<file path="config.mk">
export PLATFORM = asap7
export DESIGN_NAME = sobel_frame_ctrl
export DESIGN_NICKNAME = d
export VERILOG_FILES = /design/src/rtl/sobel_frame_ctrl.sv
export SDC_FILE = /design/constraint.sdc
export NUM_CORES = 1
export LEC_CHECK = 0
export ABC_AREA = 1
export BUFFER_PORTS_ARGS = -buffer_cell BUFx2_ASAP7_75t_R
export CAP_MARGIN = 20
export CORE_ASPECT_RATIO = 1.5
export CORE_UTILIZATION = 55
export CORNER = TC
export CTS_CLUSTER_DIAMETER = 5
export DETAILED_ROUTE_END_ITERATION = 7
export GPL_ROUTABILITY_DRIVEN = 1
export PLACE_DENSITY = 0.79
export SYNTH_ARGS = -nofsm -noshare
export SYNTH_HDL_FRONTEND = slang
export SYNTH_SLANG_ARGS = --single-unit
</file>
<file path="constraint.sdc">
# times in ps, capacitances in fF
create_clock -name clock -period 797 [get_ports clock]
set_clock_uncertainty 20 [all_clocks]
set_input_delay 0 -clock clock [delete_from_list [all_inputs] [get_ports clock]]
set_output_delay 0 -clock clock [all_outputs]
set_load 5 [all_outputs]
</file>
<file path="src/rtl/sobel_frame_ctrl.sv">
// sobel_frame_ctrl
//   Frame sequencer for the grayscale/Sobel pipeline. A start request in IDLE
//   streams one frame of RGB pixels from the source memory into the RGB FIFO,
//   while the Sobel FIFO is drained concurrently into the destination memory.
//   Once the last result is written the block reports done and returns to IDLE.
//
// Ports
//   clock            system clock, rising edge
//   reset            asynchronous active-low reset
//   start            one-cycle frame request, honoured only in IDLE
//   busy             high in RUN and DONE
//   done             one-cycle pulse after the last destination write
//   src_rd_en        source memory read strobe
//   src_addr         source read address
//   src_rd_data      source data, valid one cycle after src_rd_en
//   fifo_rgb_wr_en   push strobe into the RGB FIFO
//   fifo_rgb_din     pixel pushed into the RGB FIFO
//   fifo_rgb_full    RGB FIFO full
//   fifo_sobel_rd_en pop strobe from the Sobel FIFO
//   fifo_sobel_dout  Sobel FIFO head (first-word-fall-through)
//   fifo_sobel_empty Sobel FIFO empty
//   dst_wr_en        destination write strobe
//   dst_addr         destination write address
//   dst_wr_data      destination write data
module sobel_frame_ctrl #(
  parameter int IMG_WIDTH    = 720,
  parameter int IMG_HEIGHT   = 540,
  parameter int RGB_DWIDTH   = 24,
  parameter int SOBEL_DWIDTH = 8,
  parameter int ADDR_WIDTH   = 20
) (
  input  logic                    clock,
  input  logic                    reset,
  input  logic                    start,
  output logic                    busy,
  output logic                    done,
  output logic                    src_rd_en,
  output logic [ADDR_WIDTH-1:0]   src_addr,
  input  logic [RGB_DWIDTH-1:0]   src_rd_data,
  output logic                    fifo_rgb_wr_en,
  output logic [RGB_DWIDTH-1:0]   fifo_rgb_din,
  input  logic                    fifo_rgb_full,
  output logic                    fifo_sobel_rd_en,
  input  logic [SOBEL_DWIDTH-1:0] fifo_sobel_dout,
  input  logic                    fifo_sobel_empty,
  output logic                    dst_wr_en,
  output logic [ADDR_WIDTH-1:0]   dst_addr,
  output logic [SOBEL_DWIDTH-1:0] dst_wr_data
);

  // Counters carry one extra bit so the terminal value N is representable
  // even when N equals 2^ADDR_WIDTH.
  localparam int CW = ADDR_WIDTH + 1;
  localparam logic [CW-1:0]         NPIX      = CW'(IMG_WIDTH * IMG_HEIGHT);
  localparam logic [CW-1:0]         ONE       = CW'(1);
  localparam logic [ADDR_WIDTH-1:0] LAST_ADDR = ADDR_WIDTH'(IMG_WIDTH * IMG_HEIGHT - 1);

  typedef enum logic [1:0] {
    S_IDLE,
    S_RUN,
    S_DONE
  } state_e;

  state_e                  state_q, state_d;
  logic [CW-1:0]           rd_cnt_q, rd_cnt_d;
  logic [CW-1:0]           pop_cnt_q, pop_cnt_d;
  logic                    inflight_q, inflight_d;
  logic                    hold_valid_q, hold_valid_d;
  logic [RGB_DWIDTH-1:0]   hold_data_q, hold_data_d;
  logic                    dst_wr_en_q, dst_wr_en_d;
  logic [ADDR_WIDTH-1:0]   dst_addr_q, dst_addr_d;
  logic [SOBEL_DWIDTH-1:0] dst_wr_data_q, dst_wr_data_d;

  always_comb begin
    state_d          = state_q;
    rd_cnt_d         = rd_cnt_q;
    pop_cnt_d        = pop_cnt_q;
    inflight_d       = 1'b0;
    hold_valid_d     = hold_valid_q;
    hold_data_d      = hold_data_q;
    dst_wr_en_d      = 1'b0;
    dst_addr_d       = dst_addr_q;
    dst_wr_data_d    = dst_wr_data_q;
    src_rd_en        = 1'b0;
    fifo_rgb_wr_en   = 1'b0;
    fifo_rgb_din     = '0;
    fifo_sobel_rd_en = 1'b0;

    unique case (state_q)
      S_IDLE: begin
        if (start) begin
          state_d      = S_RUN;
          rd_cnt_d     = '0;
          pop_cnt_d    = '0;
          hold_valid_d = 1'b0;
        end
      end

      S_RUN: begin
        // At most one pixel is ever owned by this block (in flight or held),
        // so the hold register never overflows.
        src_rd_en = (rd_cnt_q < NPIX) && !hold_valid_q && !(inflight_q && fifo_rgb_full);
        if (src_rd_en) begin
          rd_cnt_d = rd_cnt_q + ONE;
        end
        inflight_d = src_rd_en;

        // The issue rule keeps inflight and hold_valid mutually exclusive.
        if (hold_valid_q && !fifo_rgb_full) begin
          fifo_rgb_wr_en = 1'b1;
          fifo_rgb_din   = hold_data_q;
          hold_valid_d   = 1'b0;
        end else if (inflight_q && !hold_valid_q && !fifo_rgb_full) begin
          fifo_rgb_wr_en = 1'b1;
          fifo_rgb_din   = src_rd_data;
        end else if (inflight_q) begin
          hold_data_d  = src_rd_data;
          hold_valid_d = 1'b1;
        end

        fifo_sobel_rd_en = !fifo_sobel_empty && (pop_cnt_q < NPIX);
        if (fifo_sobel_rd_en) begin
          dst_wr_en_d   = 1'b1;
          dst_addr_d    = pop_cnt_q[ADDR_WIDTH-1:0];
          dst_wr_data_d = fifo_sobel_dout;
          pop_cnt_d     = pop_cnt_q + ONE;
        end

        if (dst_wr_en_q && (dst_addr_q == LAST_ADDR)) begin
          state_d = S_DONE;
        end
      end

      S_DONE: begin
        state_d = S_IDLE;
      end

      default: begin
        state_d = S_IDLE;
      end
    endcase
  end

  always_ff @(posedge clock or negedge reset) begin
    if (!reset) begin
      state_q       <= S_IDLE;
      rd_cnt_q      <= '0;
      pop_cnt_q     <= '0;
      inflight_q    <= 1'b0;
      hold_valid_q  <= 1'b0;
      hold_data_q   <= '0;
      dst_wr_en_q   <= 1'b0;
      dst_addr_q    <= '0;
      dst_wr_data_q <= '0;
    end else begin
      state_q       <= state_d;
      rd_cnt_q      <= rd_cnt_d;
      pop_cnt_q     <= pop_cnt_d;
      inflight_q    <= inflight_d;
      hold_valid_q  <= hold_valid_d;
      hold_data_q   <= hold_data_d;
      dst_wr_en_q   <= dst_wr_en_d;
      dst_addr_q    <= dst_addr_d;
      dst_wr_data_q <= dst_wr_data_d;
    end
  end

  assign busy        = (state_q != S_IDLE);
  assign done        = (state_q == S_DONE);
  assign src_addr    = rd_cnt_q[ADDR_WIDTH-1:0];
  assign dst_wr_en   = dst_wr_en_q;
  assign dst_addr    = dst_addr_q;
  assign dst_wr_data = dst_wr_data_q;

endmodule

</file>
==> results.cfg, run 1 <==
[finish]
mostFrequentLayoutCell = BUFx2_ASAP7_75t_R
final_cell_mix = 283 x BUFx2_ASAP7_75t_R, 123 x NOR2x1_ASAP7_75t_R, 99 x DFFASRHQNx1_ASAP7_75t_R, 99 x TIEHIx1_ASAP7_75t_R, 97 x NAND2x1_ASAP7_75t_R
postLayoutCoreUtil_pct = 72.3
syn_to_final_growth_pct = 28.6
fillers = 760
layout-drive-gt1-share_pct = 34.0
final_net_count = 1081
diodes = 0

[grt]
grt_first_pass_wirelength_um = 3470
global_route_total_usage_across_every_layer_pct = 12.1
grt_overflow_total = 0
grt_start_max_net_pins = 68
first_global_vias = 7218

[clock_network]
clk_transition_reported_paths_ps = 29
cts-resized-gates = 0
post-cts-setup-buffers = 0
cts-root-buf = BUFx4_ASAP7_75t_R
cts_sinks = 99
cts_max_path_buffers = 2
h-tree-depth = 3
clock_tree_from_tritoncts = done
numCtsBuffers = 9
insertion_delay_ps = 68
cts.hold.buffers_added = 170

[place]
globalplace.congestion = 0.536
buffer_ports.inserted = 114
post-place-ws_ps = 367
dpl.hpwl_um = 1320

[critical_path]
crit_path_cell_trace = NOR2x2, INVx2, NOR2x1, BUFx3, NOR2x1, AO21x1, BUFx2
rr_worst_depth = 7
arrival_ps = 524
critical_path.max_stage_delay_ps = 85
rr_startpoint = state_q[0]
crit_path_end = hold_data_q[6]
reg2reg_to = hold_data_q[6]
start_kind = flop
critPathSlowestCell = INVx2_ASAP7_75t_R
library_cell_appearing_most_often_on_the_critical_path = NOR2x1_ASAP7_75t_R
r2r_setup_slack_ps = 316
worst_setup_sp = state_q[0]
worst-endpoint-required_ps = 840
crit_fanout = 48
setup.worst_path.class = flop to flop
critical_path.endpoint_type = flop

[timing]
setup_viol = 0
fmaxAchievable_ghz = 2.08
final_critical_path_setup_slack_ps = 316
min_period_over_period_pct = 60.3
final.min_clock_period_ps = 481
whs_ps = 0.103
timing.max_slew.rel_slack_pct = 27.4
unrepaired_setup_endpoints_after_global_routing = no
setup_tns_ps = 0
timing_worst_slew_pin_value_ps = 232
slew_viol_final = 0
final-hold-violation-count = 0

[yosys]
ys_warn_count = 1
synthesis.area_um2 = 90.2
postSynthAreaPerCell_um2 = 0.129
seq_area_frac_synth_pct = 41.6
post_synth_num_cell_types = 25
synth_register_bits = 99
synthCells = 702

[pwr]
power.static_leakage_uw = 0.0818
vdd.ir_drop.worst_mv = 1.67
p_per_area_mw_per_mm2 = 3550

[flow_run]
drv.max_cap_violation_count = 0

[die]
coreArea_um2 = 160
dieWidth_um = 12.5
floorplan.initialDensity_pct = 56.2
ports = 115
fp.dieH_um = 17.7
die_area_um2 = 220
fp-row-count = 57

[drt]
avgViaCountPerCell = 6.38
routed-via-count = 7416
wl_per_cell_um = 1.86
detailedRoute.firstIterationViolations = 129
drc = 0
final_antenna_net_count = 0
detail_route.first_pass.iterations = 4
route.final.wire_length_um = 2160

[outcome]
outcome = finished, final reports clean

[min_path]
worst_hold_path_type = input pin to asynchronous set/reset pin
cell families after synthesis:
group                     synth area share [%]
DFF                                       41.6
xor gates and xnor gates                  1.24
and+or+nand+nor                           28.3
other                                   0.0485
buffers and inverters                     10.6
AOI/OAI and AO/OA                         18.3
critical path: cells and delay by family (launching register included):
kind                   cells  cell delay [ps]
buffers and inverters      3              183
AND/OR/NAND/NOR            3              131
flip-flops                 1               83
AO/OA/AOI/OAI              1               28
metrics by stage:
step	power, uW	std cells	instance area (um2)
after global placement	306	975	102
after CTS	409	1162	116
final	412	1162	116
after floorplan	283	800	94.5
after detailed placement	310	977	102
after global routing	424	1162	116
flip-flops by register name, summed over array words and instances, names as in the netlist:
register	flops
dst_addr	20
dst_wr_data	8
dst_wr_en	1
pop_cnt_q	21
hold_valid_q	1
rd_cnt_q	21
state_q	2
inflight_q	1
hold_data_q	24
Yosys cell counts:
cell	number	share of area, %
AOI21x1_ASAP7_75t_R	32	4.1
XOR2x2_ASAP7_75t_R	7	1.2
NAND3x1_ASAP7_75t_R	8	1.4
BUFx3_ASAP7_75t_R	11	1.1
AND3x1_ASAP7_75t_R	8	0.78
AND2x2_ASAP7_75t_R	16	1.6
AO21x1_ASAP7_75t_R	60	5.8
NOR2x1_ASAP7_75t_R	123	12
INVx2_ASAP7_75t_R	13	0.84
BUFx2_ASAP7_75t_R	39	3.2
NAND2x2_ASAP7_75t_R	3	0.48
BUFx4f_ASAP7_75t_R	1	0.13
NOR3x1_ASAP7_75t_R	4	0.71
AND4x1_ASAP7_75t_R	4	0.45
TIEHIx1_ASAP7_75t_R	1	0.048
DFFASRHQNx1_ASAP7_75t_R	99	42
INVx1_ASAP7_75t_R	94	4.6
OA21x2_ASAP7_75t_R	5	0.57
BUFx6f_ASAP7_75t_R	5	0.81
OAI21x1_ASAP7_75t_R	35	4.5
OR2x2_ASAP7_75t_R	2	0.19
NOR2x2_ASAP7_75t_R	6	0.97
AO32x1_ASAP7_75t_R	25	3.2
NAND2x1_ASAP7_75t_R	97	9.4
OR3x1_ASAP7_75t_R	4	0.39
layer usage:
| layer | wire (um) | up-vias | track usage [%] |
|---|---|---|---|
| M3 | 1230 | 549 | 28.3 |
| M1 | - | 2768 | - |
| M6 | 0 | 0 | 0 |
| M2 | 623 | 4002 | 23.8 |
| M4 | 214 | 97 | 1.96 |
| M7 | 0 | - | 0 |
| M5 | 89 | 0 | 4.02 |
how the worst min path moves through the flow:
stage / from / to / depth (start not counted)
2_1_floorplan: reset / dst_addr[0] / 0
3_3_place_gp: reset / hold_data_q[17] / 1
3_5_place_dp: reset / hold_data_q[17] / 1
4_1_cts: fifo_rgb_full / hold_valid_q / 6
5_1_grt: fifo_rgb_full / hold_valid_q / 6
6_report: reset / pop_cnt_q[2] / 5
layout make-up:
| type | count | area, um2 | area share (%) |
|---|---|---|---|
| sequential | 99 | 37.5 | 32.3 |
| timing repair buffer | 289 | 21.3 | 18.3 |
| inverter | 107 | 4.87 | 4.20 |
| clock buffer | 10 | 1.09 | 0.943 |
| tap | 114 | 3.32 | 2.87 |
| multi-input combinational | 439 | 43.1 | 37.2 |
| tie | 99 | 4.33 | 3.73 |
| clock inverter | 5 | 0.467 | 0.402 |
report_power, final:
part	leakage [uW]	internal (uW)	switching, uW
combinational	0.0638	71.2	93.6
sequential	0.0161	142	25.6
clock	0.00188	28.2	51.3
(Power assumes the default switching activity.)
==> inputs of run 2 (changes only) <==
--- a/config.mk
+++ b/config.mk
@@ -5,16 +5,16 @@
 export SDC_FILE = /design/constraint.sdc
 export NUM_CORES = 1
 export LEC_CHECK = 0
-export ABC_AREA = 1
+export ABC_AREA = 0
 export BUFFER_PORTS_ARGS = -buffer_cell BUFx2_ASAP7_75t_R
 export CAP_MARGIN = 20
 export CORE_ASPECT_RATIO = 1.5
-export CORE_UTILIZATION = 55
+export CORE_UTILIZATION = 51
 export CORNER = TC
 export CTS_CLUSTER_DIAMETER = 5
 export DETAILED_ROUTE_END_ITERATION = 7
 export GPL_ROUTABILITY_DRIVEN = 1
-export PLACE_DENSITY = 0.79
+export PLACE_DENSITY = 0.78
 export SYNTH_ARGS = -nofsm -noshare
 export SYNTH_HDL_FRONTEND = slang
 export SYNTH_SLANG_ARGS = --single-unit
==> constraint.sdc (replaced) <==
# times in ps, capacitances in fF
create_clock -name clock -period 420 [get_ports clock]
set_clock_uncertainty 20 [all_clocks]
set_input_delay 0 -clock clock [delete_from_list [all_inputs] [get_ports clock]]
set_output_delay 0 -clock clock [all_outputs]
set_load 5 [all_outputs]
==> results.cfg, run 2 <==
[finish]
syn_to_final_growth_pct = 31.4
largest-register = hold_data_q
diodes = 0
flip_flop_count_of_the_largest_register_after_layout = 24
final_net_count = 932
postLayoutCoreUtil_pct = 68.0
layout-drive-gt1-share_pct = 41.0
instances_no_fill = 1012
reg.largest.list = hold_data_q x24, pop_cnt_q x21, rd_cnt_q x21
mostFrequentLayoutCell = BUFx2_ASAP7_75t_R
final_cell_mix = 251 x BUFx2_ASAP7_75t_R, 99 x DFFASRHQNx1_ASAP7_75t_R, 99 x TIEHIx1_ASAP7_75t_R

[grt]
grt_start_max_net_pins = 67
global_route_total_usage_across_every_layer_pct = 10.8
grt_first_pass_wirelength_um = 2990
grt_overflow_total = 0
first_global_vias = 6458

[pwr]
seqPwrFrac_pct = 37.3
power.static_leakage_uw = 0.0735
share_comb_of_total_power_pct = 48.4
clock_power_share_pct = 14.3
intPower_uw = 627
total_power_uw = 1080
fraction_of_power_spent_switching_nets_pct = 42.2
netSwitchingPower_uw = 458
vdd.ir_drop.worst_mv = 3.58
p_per_area_mw_per_mm2 = 10500

[clock_network]
clk_transition_reported_paths_ps = 32
insertion_delay_ps = 68
h-tree-depth = 3
clock_tree_from_tritoncts = done
cts_max_path_buffers = 2
numCtsBuffers = 9
cts-root-buf = BUFx4_ASAP7_75t_R
cts_sinks = 99

[yosys]
post_synth_num_cell_types = 30
synth.top_cell.area_share_pct = 47.5
synthArstFlopShare_pct = 100
synthDominantAreaCellType = DFFASRHQNx1_ASAP7_75t_R
postSynth.topFlopCell = DFFASRHQNx1_ASAP7_75t_R
synth_register_bits = 99
synth_commonest_cells = 99 x DFFASRHQNx1_ASAP7_75t_R, 89 x INVx1_ASAP7_75t_R, 53 x BUFx2_ASAP7_75t_R
ys_warn_count = 1
seq_area_frac_synth_pct = 47.5
yosys-top-cells-area = DFFASRHQNx1_ASAP7_75t_R 48%, AO21x1_ASAP7_75t_R 5.3%, INVx1_ASAP7_75t_R 4.9%
postSynthAreaPerCell_um2 = 0.137
synthCells = 578
yosysMostFrequentCell = DFFASRHQNx1_ASAP7_75t_R
synthesis.area_um2 = 79.0

[timing]
timing.max_slew.rel_slack_pct = 48.4
timing_worst_slew_pin_value_ps = 165
unrepaired_setup_endpoints_after_global_routing = yes
final-hold-violation-count = 0
setup_viol = 0
slew_viol_final = 0
final.min_clock_period_ps = 409
min_period_over_period_pct = 97.3
fmaxAchievable_ghz = 2.45

[critical_path]
start_kind = flop
critical_path.endpoint_type = output pin
arrival_ps = 389
crit_fanout = 9
worst-endpoint-required_ps = 400
setup.worst_path.class = flop to output pin

[die]
ports = 115
dieWidth_um = 12.2
fp-row-count = 56
fp.dieH_um = 17.2
die_area_um2 = 210
floorplan.initialDensity_pct = 51.7
coreArea_um2 = 153

[drt]
drc = 0
route.final.wire_length_um = 1870
routed-via-count = 6701
detailedRoute.firstIterationViolations = 153
detail_route.first_pass.iterations = 4
final_antenna_net_count = 0
wl_per_cell_um = 1.85
avgViaCountPerCell = 6.62

[place]
dp.cells = 855
dpl.hpwl_um = 1230
globalplace.congestion = 0.568
buffer_ports.inserted = 114

[min_path]
worst_hold_path_type = input pin to flop

[flow_run]
drv.max_cap_violation_count = 0

[outcome]
outcome = finished, final reports clean
-- run 2: metrics by stage --
| step | setup TNS (ps) | cell area [um2] | hold WS, ps | setup slack, ps |
|---|---|---|---|---|
| 3_3_place_gp | 0 | 91.4 | 20.8 | 55.9 |
| 5_1_grt | -2.25 | 104 | 6.03 | -2.14 |
| 3_5_place_dp | 0 | 91.4 | 20.7 | 47.6 |
| 4_1_cts | 0 | 104 | 2.04 | 4.28 |
| 6_report | 0 | 104 | 6.38 | 11.2 |
| 2_1_floorplan | 0 | 83.2 | -41.2 | 63.2 |
-- run 2: routing by layer --
layer / wire [um] / GRT usage [%] / vias to the layer above
M7: 0 / 0 / -
M6: 0 / 0 / 0
M5: 98 / 4.40 / 0
M4: 157 / 2.18 / 104
M3: 1040 / 24.6 / 502
M2: 576 / 21.3 / 3606
M1: - / - / 2489
-- run 2: power groups by stage --
stage	clock network, uW	registers, uW	logic [uW]
2_1_floorplan	0	399	375
6_report	155	405	525
4_1_cts	156	404	517
3_3_place_gp	0	410	442
3_5_place_dp	0	412	449
5_1_grt	164	408	545
-- run 2: path summary, 6_finish.rpt --
path | from | depth (start not counted) | slack [ps] | end
worst max-delay path | rd_cnt_q[15] | 6 | 11 | src_rd_en
worst min-delay path | start | 5 | 6 | pop_cnt_q[18]
worst max register to register | state_q[0] | 7 | 12 | hold_data_q[1]
worst min register to register | rd_cnt_q[18] | 1 | 41 | rd_cnt_q[18]
max in group asynchronous | reset | 7 | 318 | dst_wr_data[3]
min in group asynchronous | reset | 7 | 10 | pop_cnt_q[18]
-- run 2: final cells by class --
class / instances / area (um2)
fill: 763 / 48.9
sequential: 99 / 37.5
multi-input combinational: 332 / 33.2
timing repair buffer: 264 / 19.6
tie: 99 / 4.33
inverter: 90 / 3.95
tap: 112 / 3.27
clock buffer: 10 / 1.09
clock inverter: 6 / 0.787
-- run 2: cell families (layout without fill, tap and decap cells) --
| family | count (synthesis) | count (layout) | share of synthesized area (%) |
|---|---|---|---|
| compound gates | 146 | 146 | 19.9 |
| simple gates | 186 | 186 | 22.0 |
| buf+inv | 146 | 370 | 10.5 |
| other cells | 1 | 99 | 0.0554 |
| flops | 99 | 99 | 47.5 |
-- run 2: repair_timing --
action,4_1_cts,5_1_grt
endpoints found under the setup margin,1,25
setup buffers,1,1
endpoints found under the hold margin,123,0
hold buffers,139,0
cloned,0,0
-- run 2: critical path: stages, from the launching register on --
cell and delay (ps):
DFFASRHQNx1_ASAP7_75t_R 78, OR3x1_ASAP7_75t_R 47, OR5x1_ASAP7_75t_R 66, OR2x2_ASAP7_75t_R 47, NAND2x2_ASAP7_75t_R 32, INVx1_ASAP7_75t_R 17
BUFx2_ASAP7_75t_R 30
==> inputs of run 3 (changes only) <==
--- a/config.mk
+++ b/config.mk
@@ -8,7 +8,7 @@
 export ABC_AREA = 0
 export BUFFER_PORTS_ARGS = -buffer_cell BUFx2_ASAP7_75t_R
 export CAP_MARGIN = 20
-export CORE_ASPECT_RATIO = 1.5
+export CORE_ASPECT_RATIO = 0.8
 export CORE_UTILIZATION = 51
 export CORNER = TC
 export CTS_CLUSTER_DIAMETER = 5
==> results.cfg, run 3 (synthesis results as in run 2) <==
[timing]
min_period_over_period_pct = 97.2
slew_viol_final = 0
setup_tns_ps = 0
unrepaired_setup_endpoints_after_global_routing = no
timing.max_slew.rel_slack_pct = 19.0
setup_viol = 0
timing_worst_slew_pin_value_ps = 259
whs_ps = 3.45
final.min_clock_period_ps = 408
fmaxAchievable_ghz = 2.45
final-hold-violation-count = 0
final_critical_path_setup_slack_ps = 11.7

[critical_path]
start_kind = flop
setup.worst_path.class = flop to output pin
crit_fanout = 9
worst-endpoint-required_ps = 400
crit_path_end = src_rd_en
rr_worst_depth = 9
worst_setup_sp = rd_cnt_q[14]
critPathSlowestCell = DFFASRHQNx1_ASAP7_75t_R
arrival_ps = 388
crit_path_cell_trace = OR3x1, OR5x1, OR2x2, NAND2x2, INVx1, BUFx2
r2r_setup_slack_ps = 42
rr_startpoint = pop_cnt_q[9]
critical_path.endpoint_type = output pin
critical_path.max_stage_delay_ps = 79
reg2reg_to = dst_wr_data[0]

[grt]
grt_first_pass_wirelength_um = 3040
grt_start_max_net_pins = 57
global_route_total_usage_across_every_layer_pct = 10.9
first_global_vias = 6225
grt_overflow_total = 0

[die]
fp.dieH_um = 13.1
fp-row-count = 40
dieWidth_um = 15.9
coreArea_um2 = 150
die_area_um2 = 209
floorplan.initialDensity_pct = 52.7
ports = 115

[flow_run]
drv.max_cap_violation_count = 0

[finish]
layout-drive-gt1-share_pct = 41.1
largest-register = hold_data_q
final_cell_mix = 250 x BUFx2_ASAP7_75t_R, 99 x DFFASRHQNx1_ASAP7_75t_R, 99 x TIEHIx1_ASAP7_75t_R
diodes = 0
final_net_count = 934
flip_flop_count_of_the_largest_register_after_layout = 24
mostFrequentLayoutCell = BUFx2_ASAP7_75t_R
syn_to_final_growth_pct = 30.6
reg.largest.list = hold_data_q x24, pop_cnt_q x21, rd_cnt_q x21

[place]
post-place-ws_ps = 52.9
buffer_ports.inserted = 114
globalplace.congestion = 0.598
dpl.hpwl_um = 1180

[clock_network]
numCtsBuffers = 9
insertion_delay_ps = 66
cts_max_path_buffers = 2
cts-root-buf = BUFx4_ASAP7_75t_R
clock_tree_from_tritoncts = done
clk_transition_reported_paths_ps = 29
h-tree-depth = 3
cts_sinks = 99

[drt]
detail_route.first_pass.iterations = 4
final_antenna_net_count = 0
avgViaCountPerCell = 6.89
wl_per_cell_um = 1.93
route.final.wire_length_um = 1890
detailedRoute.firstIterationViolations = 188
drc = 0
routed-via-count = 6765

[outcome]
outcome = finished, final reports clean

[pwr]
vdd.ir_drop.worst_mv = 3.78
power.static_leakage_uw = 0.0745
p_per_area_mw_per_mm2 = 10700

[min_path]
worst_hold_path_type = input pin to flop
hold_start = src_rd_data[17]
run 3: changes by cell type in the layout (fill, tap and decap cells not counted), sizes merged:
cell     delta
INV         -3
BUF         +6
CKINVDC     -1
run 3: layout make-up:
class	instances	area [um2]
Sequential cell	99	37.5
Clock buffer	14	1.82
Timing Repair Buffer	266	19.7
Multi-Input combinational cell	332	33.2
Fill cell	706	46.8
Tap cell	80	2.33
Tie cell	99	4.33
Inverter	90	3.97
Clock inverter	2	0.175
run 3: worst min-delay path by stage:
stage / endpoint / cells after the start
2_1_floorplan: dst_addr[0] / 0
3_3_place_gp: hold_data_q[9] / 1
3_5_place_dp: hold_data_q[9] / 1
4_1_cts: hold_data_q[8] / 6
5_1_grt: hold_data_q[17] / 6
6_report: hold_data_q[17] / 6
run 3: stage by stage:
stage / std cells / area, um2 / power (uW) / util, %
2_1_floorplan: 676 / 83.2 / 774 / -
3_3_place_gp: 826 / 90.8 / 856 / 60.6
3_5_place_dp: 826 / 90.8 / 862 / 60.6
4_1_cts: 978 / 103 / 1100 / 68.5
5_1_grt: 982 / 103 / 1140 / 68.8
6_report: 982 / 103 / 1100 / 68.8
run 3: timing repair:
item | in CTS | in global routing
hold endpoints to repair | 107 | 1
hold buffers | 136 | 1
gates resized for setup | 1 | 2
setup endpoints to repair | 1 | 25
setup buffers | 0 | 3
run 3: power by group:
part / leakage (uW) / internal (uW) / switching, uW
Combinational: 0.0557 / 222 / 303
Sequential: 0.0163 / 349 / 54.4
Clock: 0.00254 / 82.9 / 91.9
Total: 0.0745 / 654 / 450
run 3: worst max-delay path, delay by kind of cell (launching register included):
kind	cells	cell delay, ps
buffers and inverters	2	48
DFF	1	79
and+or+nand+nor	4	191
run 3: layer usage:
layer / routed length, um / vias up / track usage [%]
M4: 258 / 67 / 3.35
M3: 919 / 572 / 21.6
M6: 0 / 0 / 0
M1: - / 2493 / -
M2: 665 / 3633 / 26.3
M5: 49 / 0 / 2.50
M7: 0 / - / 0
